**config.mk**
```make
export PLATFORM = asap7
export DESIGN_NAME = fetch_predict_unit_flat
export DESIGN_NICKNAME = d
export VERILOG_FILES = /design/src/rtl/fetch_predict_if.sv /design/src/rtl/fetch_predict_unit.sv /design/src/flat_wrapper.sv
export SDC_FILE = /design/constraint.sdc
export NUM_CORES = 2
export LEC_CHECK = 0
export ABC_AREA = 1
export BUFFER_PORTS_ARGS = -buffer_cell BUFx2_ASAP7_75t_R
export CORE_AREA = 1 1 43.5 43.7
export CORNER = WC
export DETAILED_ROUTE_END_ITERATION = 12
export DIE_AREA = 0 0 44.5 44.7
export HOLD_SLACK_MARGIN = 3.0
export PLACE_DENSITY = 0.76
export SLEW_MARGIN = 15
export SYNTH_ARGS = -nofsm -noshare
export SYNTH_HDL_FRONTEND = slang
export SYNTH_SLANG_ARGS = --single-unit
```
**constraint.sdc**
```tcl
# times in ps, capacitances in fF
create_clock -name CLK -period 1336 [get_ports CLK]
set_input_delay 66.8 -clock CLK [delete_from_list [all_inputs] [get_ports CLK]]
set_output_delay 66.8 -clock CLK [all_outputs]
set_load 1 [all_outputs]
```
**src/rtl/fetch_predict_if.sv**
```systemverilog
// Fetch/predict bundle between the fetch stage and the rest of the datapath.
//   master : fetch stage (drives PC, prediction, flush and perf counts)
//   slave  : datapath / cache side (drives ihit, stall, halt and MEM-stage resolution)
// Signals:
//   ihit, stall, halt                 fetch control from datapath
//   imemaddr, imemREN                 instruction fetch request
//   pred_taken, pred_target           prediction for the current PC
//   res_*                             branch/jump resolution from MEM
//   flush                             squash IF/ID and ID/EX
//   branch_cnt, mispred_cnt           saturating performance counters
interface fetch_predict_if #(
    parameter int unsigned PERF_W = 16
);
    logic              ihit;
    logic              stall;
    logic              halt;
    logic [31:0]       imemaddr;
    logic              imemREN;
    logic              pred_taken;
    logic [31:0]       pred_target;
    logic              res_valid;
    logic [31:0]       res_pc;
    logic              res_is_branch;
    logic              res_taken;
    logic [31:0]       res_target;
    logic              res_pred_taken;
    logic [31:0]       res_pred_target;
    logic              flush;
    logic [PERF_W-1:0] branch_cnt;
    logic [PERF_W-1:0] mispred_cnt;

    modport master (
        input  ihit, stall, halt,
        input  res_valid, res_pc, res_is_branch, res_taken, res_target,
        input  res_pred_taken, res_pred_target,
        output imemaddr, imemREN, pred_taken, pred_target, flush,
        output branch_cnt, mispred_cnt
    );

    modport slave (
        output ihit, stall, halt,
        output res_valid, res_pc, res_is_branch, res_taken, res_target,
        output res_pred_taken, res_pred_target,
        input  imemaddr, imemREN, pred_taken, pred_target, flush,
        input  branch_cnt, mispred_cnt
    );
endinterface

```
**src/rtl/fetch_predict_unit.sv**
```systemverilog
// Fetch stage with a direct-mapped BTB of 2-bit saturating counters.
// Owns the PC, predicts the next PC combinationally from the current PC, applies
// MEM-stage redirects, and counts resolved branches and mispredicts.
// Ports:
//   CLK   clock
//   nRST  asynchronous reset, active low
//   fif   fetch_predict_if.master (fetch control, prediction, resolution, perf)
module fetch_predict_unit #(
    parameter logic [31:0] PC_INIT     = 32'h0,
    parameter int unsigned BTB_ENTRIES = 16,
    parameter logic [1:0]  CTR_INIT    = 2'b10,
    parameter int unsigned PERF_W      = 16
) (
    input  logic            CLK,
    input  logic            nRST,
    fetch_predict_if.master fif
);
    localparam int unsigned IDX_W = $clog2(BTB_ENTRIES);
    localparam int unsigned TAG_W = 32 - IDX_W - 2;

    logic [31:0]       pc_q, pc_d, pc_plus4;
    logic              halt_q;
    logic [PERF_W-1:0] branch_cnt_q, mispred_cnt_q;

    logic              btb_valid_q [BTB_ENTRIES];
    logic [TAG_W-1:0]  btb_tag_q   [BTB_ENTRIES];
    logic [31:0]       btb_tgt_q   [BTB_ENTRIES];
    logic [1:0]        btb_ctr_q   [BTB_ENTRIES];

    logic [IDX_W-1:0]  lk_idx, up_idx;
    logic [TAG_W-1:0]  lk_tag, up_tag;
    logic              lk_hit, up_hit, up_en, res_br, mis;
    logic              pred_taken;
    logic [31:0]       pred_target, fix_pc;

    // Lookup on the current PC
    assign pc_plus4    = pc_q + 32'd4;
    assign lk_idx      = pc_q[IDX_W+1:2];
    assign lk_tag      = pc_q[31:IDX_W+2];
    assign lk_hit      = btb_valid_q[lk_idx] && (btb_tag_q[lk_idx] == lk_tag);
    assign pred_taken  = lk_hit && btb_ctr_q[lk_idx][1];
    assign pred_target = lk_hit ? btb_tgt_q[lk_idx] : pc_plus4;

    // Resolution from MEM; a predicted-taken non-branch is caught by the first term
    assign mis = fif.res_valid &&
                 ((fif.res_taken != fif.res_pred_taken) ||
                  (fif.res_taken && (fif.res_target != fif.res_pred_target)));
    assign fix_pc = fif.res_taken ? fif.res_target : (fif.res_pc + 32'd4);

    assign res_br = fif.res_valid && fif.res_is_branch;
    assign up_en  = res_br && !halt_q;
    assign up_idx = fif.res_pc[IDX_W+1:2];
    assign up_tag = fif.res_pc[31:IDX_W+2];
    assign up_hit = btb_valid_q[up_idx] && (btb_tag_q[up_idx] == up_tag);

    always_comb begin
        pc_d = pc_q;
        if (halt_q) begin
            pc_d = pc_q;
        end else if (mis) begin
            pc_d = fix_pc;
        end else if (fif.ihit && !fif.stall) begin
            pc_d = pred_taken ? pred_target : pc_plus4;
        end
    end

    always_ff @(posedge CLK or negedge nRST) begin
        if (!nRST) begin
            pc_q   <= PC_INIT;
            halt_q <= 1'b0;
        end else begin
            pc_q   <= pc_d;
            halt_q <= halt_q | fif.halt;
        end
    end

    // BTB write lands at the edge, so a same-cycle lookup still sees the old entry
    always_ff @(posedge CLK or negedge nRST) begin
        if (!nRST) begin
            for (int i = 0; i < int'(BTB_ENTRIES); i++) begin
                btb_valid_q[i] <= 1'b0;
                btb_tag_q[i]   <= '0;
                btb_tgt_q[i]   <= '0;
                btb_ctr_q[i]   <= 2'b00;
            end
        end else if (up_en) begin
            if (up_hit) begin
                if (fif.res_taken) begin
                    btb_tgt_q[up_idx] <= fif.res_target;
                    if (btb_ctr_q[up_idx] != 2'b11) begin
                        btb_ctr_q[up_idx] <= btb_ctr_q[up_idx] + 2'b01;
                    end
                end else if (btb_ctr_q[up_idx] != 2'b00) begin
                    btb_ctr_q[up_idx] <= btb_ctr_q[up_idx] - 2'b01;
                end
            end else if (fif.res_taken) begin
                btb_valid_q[up_idx] <= 1'b1;
                btb_tag_q[up_idx]   <= up_tag;
                btb_tgt_q[up_idx]   <= fif.res_target;
                btb_ctr_q[up_idx]   <= CTR_INIT;
            end
        end
    end

    // Perf counters keep counting after halt and stick at all-ones
    always_ff @(posedge CLK or negedge nRST) begin
        if (!nRST) begin
            branch_cnt_q  <= '0;
            mispred_cnt_q <= '0;
        end else begin
            if (res_br && (branch_cnt_q != '1)) begin
                branch_cnt_q <= branch_cnt_q + 1'b1;
            end
            if (mis && (mispred_cnt_q != '1)) begin
                mispred_cnt_q <= mispred_cnt_q + 1'b1;
            end
        end
    end

    assign fif.imemaddr    = pc_q;
    assign fif.imemREN     = !halt_q;
    assign fif.pred_taken  = pred_taken;
    assign fif.pred_target = pred_target;
    assign fif.flush       = mis && !halt_q;
    assign fif.branch_cnt  = branch_cnt_q;
    assign fif.mispred_cnt = mispred_cnt_q;
endmodule
```
**src/flat_wrapper.sv**
```systemverilog
// flat-port wrapper written by rule: the top's interface ports become plain ports
module fetch_predict_unit_flat 
#(
    parameter logic [31:0] PC_INIT     = 32'h0,
    parameter int unsigned BTB_ENTRIES = 16,
    parameter logic [1:0]  CTR_INIT    = 2'b10,
    parameter int unsigned PERF_W      = 16
)
  (CLK, nRST, fif_ihit, fif_stall, fif_halt, fif_res_valid, fif_res_pc, fif_res_is_branch, fif_res_taken, fif_res_target, fif_res_pred_taken, fif_res_pred_target, fif_imemaddr, fif_imemREN, fif_pred_taken, fif_pred_target, fif_flush, fif_branch_cnt, fif_mispred_cnt);
  fetch_predict_if #(.PERF_W(PERF_W)) fif_i ();
  input  logic CLK;
  input  logic nRST;
  input wire logic [$bits(fif_i.ihit)-1:0] fif_ihit;
  input wire logic [$bits(fif_i.stall)-1:0] fif_stall;
  input wire logic [$bits(fif_i.halt)-1:0] fif_halt;
  input wire logic [$bits(fif_i.res_valid)-1:0] fif_res_valid;
  input wire logic [$bits(fif_i.res_pc)-1:0] fif_res_pc;
  input wire logic [$bits(fif_i.res_is_branch)-1:0] fif_res_is_branch;
  input wire logic [$bits(fif_i.res_taken)-1:0] fif_res_taken;
  input wire logic [$bits(fif_i.res_target)-1:0] fif_res_target;
  input wire logic [$bits(fif_i.res_pred_taken)-1:0] fif_res_pred_taken;
  input wire logic [$bits(fif_i.res_pred_target)-1:0] fif_res_pred_target;
  output wire logic [$bits(fif_i.imemaddr)-1:0] fif_imemaddr;
  output wire logic [$bits(fif_i.imemREN)-1:0] fif_imemREN;
  output wire logic [$bits(fif_i.pred_taken)-1:0] fif_pred_taken;
  output wire logic [$bits(fif_i.pred_target)-1:0] fif_pred_target;
  output wire logic [$bits(fif_i.flush)-1:0] fif_flush;
  output wire logic [$bits(fif_i.branch_cnt)-1:0] fif_branch_cnt;
  output wire logic [$bits(fif_i.mispred_cnt)-1:0] fif_mispred_cnt;
  assign fif_i.ihit = fif_ihit;
  assign fif_i.stall = fif_stall;
  assign fif_i.halt = fif_halt;
  assign fif_i.res_valid = fif_res_valid;
  assign fif_i.res_pc = fif_res_pc;
  assign fif_i.res_is_branch = fif_res_is_branch;
  assign fif_i.res_taken = fif_res_taken;
  assign fif_i.res_target = fif_res_target;
  assign fif_i.res_pred_taken = fif_res_pred_taken;
  assign fif_i.res_pred_target = fif_res_pred_target;
  assign fif_imemaddr = fif_i.imemaddr;
  assign fif_imemREN = fif_i.imemREN;
  assign fif_pred_taken = fif_i.pred_taken;
  assign fif_pred_target = fif_i.pred_target;
  assign fif_flush = fif_i.flush;
  assign fif_branch_cnt = fif_i.branch_cnt;
  assign fif_mispred_cnt = fif_i.mispred_cnt;
  fetch_predict_unit #(.PC_INIT(PC_INIT), .BTB_ENTRIES(BTB_ENTRIES), .CTR_INIT(CTR_INIT), .PERF_W(PERF_W)) u_core (.CLK(CLK), .nRST(nRST), .fif(fif_i));
endmodule
```
==> flow_metrics.tcl <==
set metrics [dict create \
    outcome "finished with violations" \
    violations "max-slew violations" \
    io-pin-count 204 \
    place.gp.congestion 0.658 \
    drt_iter0_markers 2443 \
    vias 85700 \
    setup_tns_ps 0 \
    synth.avg_cell_area_sq_um 0.126 \
    stdcell_count 10000 \
    wl_m2_mm 9.10 \
    maxSlewHeadroom_pct -16.1 \
    core-area_sq_um 1800 \
    cp_data_required_time_ps 1269 \
    power_density_nw_per_um2 1540 \
    grt_use_total_pct 19.6 \
    placed_cell_area_sq_um 1110 \
    placed_cells 9720 \
    wl_per_cell_microns 3.34 \
    rr_endpoint "u_core.fif.imemaddr[29]" \
    wirelength_mm 33.5 \
    io_buffers 203 \
    crit_path_start_kind "flip-flop" \
    avgViaCountPerCell 8.56 \
    max_freq_mhz 772 \
    synth_cell_types 46 \
    cp_max_fo 53 \
    hold_path_class "primary input to flip-flop" \
    max-vdd-ir-drop_uv 1280 \
    fin_area_sq_um 1160 \
    m4RoutedLength_mm 6.48 \
    grt_max_degree 94 \
    ff2ff_path_depth 18 \
    yosysWarnings 1 \
    drv_slew 39 \
    fp.dieW_microns 44.5 \
    leakage_nw 11500 \
    worst_clock_skew_ps 22.6 \
    clkLatencyLatePin_ps 177 \
    regToRegSetupSlack_ps 239 \
    p_total_mw 1.77 \
    m3_wirelength_mm 16.3 \
    cts_tree "built" \
    hpwl_mm 21.8 \
    hold_viol 0 \
    cts-root-buf "BUFx8" \
    drc_errors 0 \
    setup_violations 0 \
    grt_pass1_wl_mm 47.3 \
    fin_crit_sh_pct 96.9 \
    clock_sinks 1041 \
    cts.htree.levels 2 \
    endpoint_kind "primary output" \
    synthFlopType "DFFASRHQNx1" \
    final_nets 9674 \
    finalCriticalPeriod_ps 1295 \
    nFillCells 9623 \
    cts_buffers 61 \
    clk_pin_slew_worst_paths_ps 28 \
    cts_buffer_depth 3 \
    area_delta_synth_final_pct 7.23 \
    min_from "fif_res_target[27]" \
    hold_depth 4 \
    syn_area_sq_um 1080 \
    die_h_microns 44.7 \
    first_pass_iters 6 \
    syn_inst 8549 \
    grt_overflow 0 \
    cap_violations 0 \
    synth_seq_cells 1041 \
    worstSetupPathType "flip-flop to primary output" \
    antenna_cells 0 \
    die_area_sq_um 1990 \
    synthArstFlopShare_pct 100 \
    rows 157 \
    timing.rr.start "u_core.fif.imemaddr[3]" \
    drive_gt1_share_pct 14.2 \
    tightest_slew_ps 371 \
    start_util_pct 59.9 \
    grt_pass1_vias 73100 \
    ant_nets 0 \
    cp.arrival_ps 1228 \
    rsz0062_at_grt "false" \
    yosysSeqAreaShare_pct 36.6 \
    hold_end "u_core.btb_tgt_q[27]" \
]
[metrics by stage]
stage	setup slack [ps]	utilization, %	hold slack, ps
after floorplan	618	-	38.6
after global placement	218	62.0	83.2
after detailed placement	216	62.0	83.7
after CTS	19.5	64.1	3.28
after global routing	14.1	64.2	4.51
final	41.5	64.2	12.5
[power breakdown]
part | internal [mW] | total [mW] | leakage, nW | switching (mW)
logic | 0.236 | 0.689 | 8670 | 0.445
clock network | 0.285 | 0.565 | 522 | 0.279
registers | 0.501 | 0.520 | 2360 | 0.0172
total | 1.02 | 1.77 | 11500 | 0.741
[metal layers]
layer / vias up / part of all wire, % / track usage, %
M1: 28700 / - / -
M2: 46700 / 27 / 43.0
M3: 9256 / 49 / 40.2
M4: 971 / 19 / 7.56
M5: 69 / 4.4 / 5.27
M6: 20 / 0.22 / 0.147
M7: - / 0.21 / 0.314
[cell families (layout without fill, tap and decap cells)]
group | count (synthesis) | count (layout) | synth area share (%)
DFF | 1041 | 1041 | 36.6
AOI/OAI and AO/OA | 2861 | 2861 | 28.7
other | 1 | 1041 | 0.00406
xor gates and xnor gates | 82 | 82 | 1.22
and+or+nand+nor | 2765 | 2765 | 23.6
buffers and inverters | 1799 | 1828 | 9.80
[layout make-up]
type                            count  area, sq um  share of cell area (%)
Tap cell                          393         11.5                   0.992
Clock inverter                     29         3.81                   0.329
Inverter                         1137         50.7                    4.39
Tie cell                         1041         45.5                    3.94
Multi-Input combinational cell   5708          577                    50.0
Clock buffer                       83         22.1                    1.91
Sequential cell                  1041          395                    34.2
Timing Repair Buffer              579         49.8                    4.31
[layout by cell type, fill, tap and decap left out, types with 12 or more instances in the layout]
master / Yosys / layout
NOR2x1: 1378 / 1378
INVx1: 1126 / 1115
DFFASRHQNx1: 1041 / 1041
TIEHIx1: 1 / 1041
AO21x1: 919 / 919
OAI21x1: 759 / 759
NAND2x1: 724 / 723
AOI21x1: 529 / 529
BUFx2: 449 / 455
OA21x2: 373 / 373
AND3x1: 306 / 306
NAND3x1: 106 / 106
AND2x2: 99 / 99
AO221x1: 96 / 96
XOR2x2: 79 / 79
BUFx16f: 0 / 60
BUFx5: 22 / 53
OAI22x1: 49 / 49
BUFx6f: 23 / 48
AOI22x1: 40 / 40
OR3x1: 36 / 36
NOR3x1: 35 / 35
OA211x2: 31 / 31
NAND2x2: 23 / 24
AO22x1: 24 / 24
BUFx3: 130 / 22
AND4x1: 16 / 16
OA22x2: 16 / 16
OR2x2: 15 / 15
INVx2: 7 / 14
BUFx8: 0 / 14
INVx3: 1 / 13
AOI221x1: 12 / 12
[flip-flops by register name, summed over array words and instances (netlist names)]
name and flops:
u_core.btb_ctr_q 32, u_core.btb_tag_q 416, u_core.btb_tgt_q 512, u_core.btb_valid_q 16, u_core.fif.branch_cnt 16, u_core.fif.imemaddr 32, u_core.fif.mispred_cnt 16, u_core.halt_q 1
[cells in the mapped netlist, types with 99 or more instances]
library cell / n / share of area (%)
AOI21x1: 529 / 5.7
BUFx2: 449 / 3.0
NAND2x1: 724 / 5.9
NOR2x1: 1378 / 11
INVx1: 1126 / 4.6
AO21x1: 919 / 7.5
BUFx3: 130 / 1.1
OAI21x1: 759 / 8.2
OA21x2: 373 / 3.5
NAND3x1: 106 / 1.6
DFFASRHQNx1: 1041 / 37
AND3x1: 306 / 2.5
AND2x2: 99 / 0.80
[worst max path at each step]
stage / start / slack [ps] / depth (start not counted) / end
finish: u_core.fif.imemaddr[3] / 41 / 17 / fif_pred_target[2]
global route: u_core.fif.imemaddr[3] / 14 / 17 / fif_pred_target[29]
CTS: u_core.fif.imemaddr[3] / 19 / 18 / fif_pred_target[13]
detailed placement: u_core.fif.imemaddr[3] / 216 / 18 / fif_pred_target[13]
global placement: u_core.fif.imemaddr[3] / 218 / 18 / fif_pred_target[10]
floorplan: u_core.fif.imemaddr[2] / 618 / 19 / fif_pred_target[10]
[worst max-delay path: stages, from the launching register on]
cell and delay [ps]:
DFFASRHQNx1 154, BUFx6f 93, NOR2x1 58, BUFx6f 71, NAND2x1 61, NAND2x1 24, OAI21x1 22, NOR2x1 34
OAI21x1 26, NAND2x1 33, NAND2x1 33, NOR2x1 24, NAND2x1 23, NOR2x1 32, NAND2x1 103, BUFx2 114
OAI21x1 43, BUFx2 42
[timing repair]
action                                 CTS  global route
endpoints found under the hold margin  681             0
setup buffers                            0             2
setup endpoints to repair                0            22
hold buffers                           168             0
No activity file was read; power rests on OpenSTA's default activity.
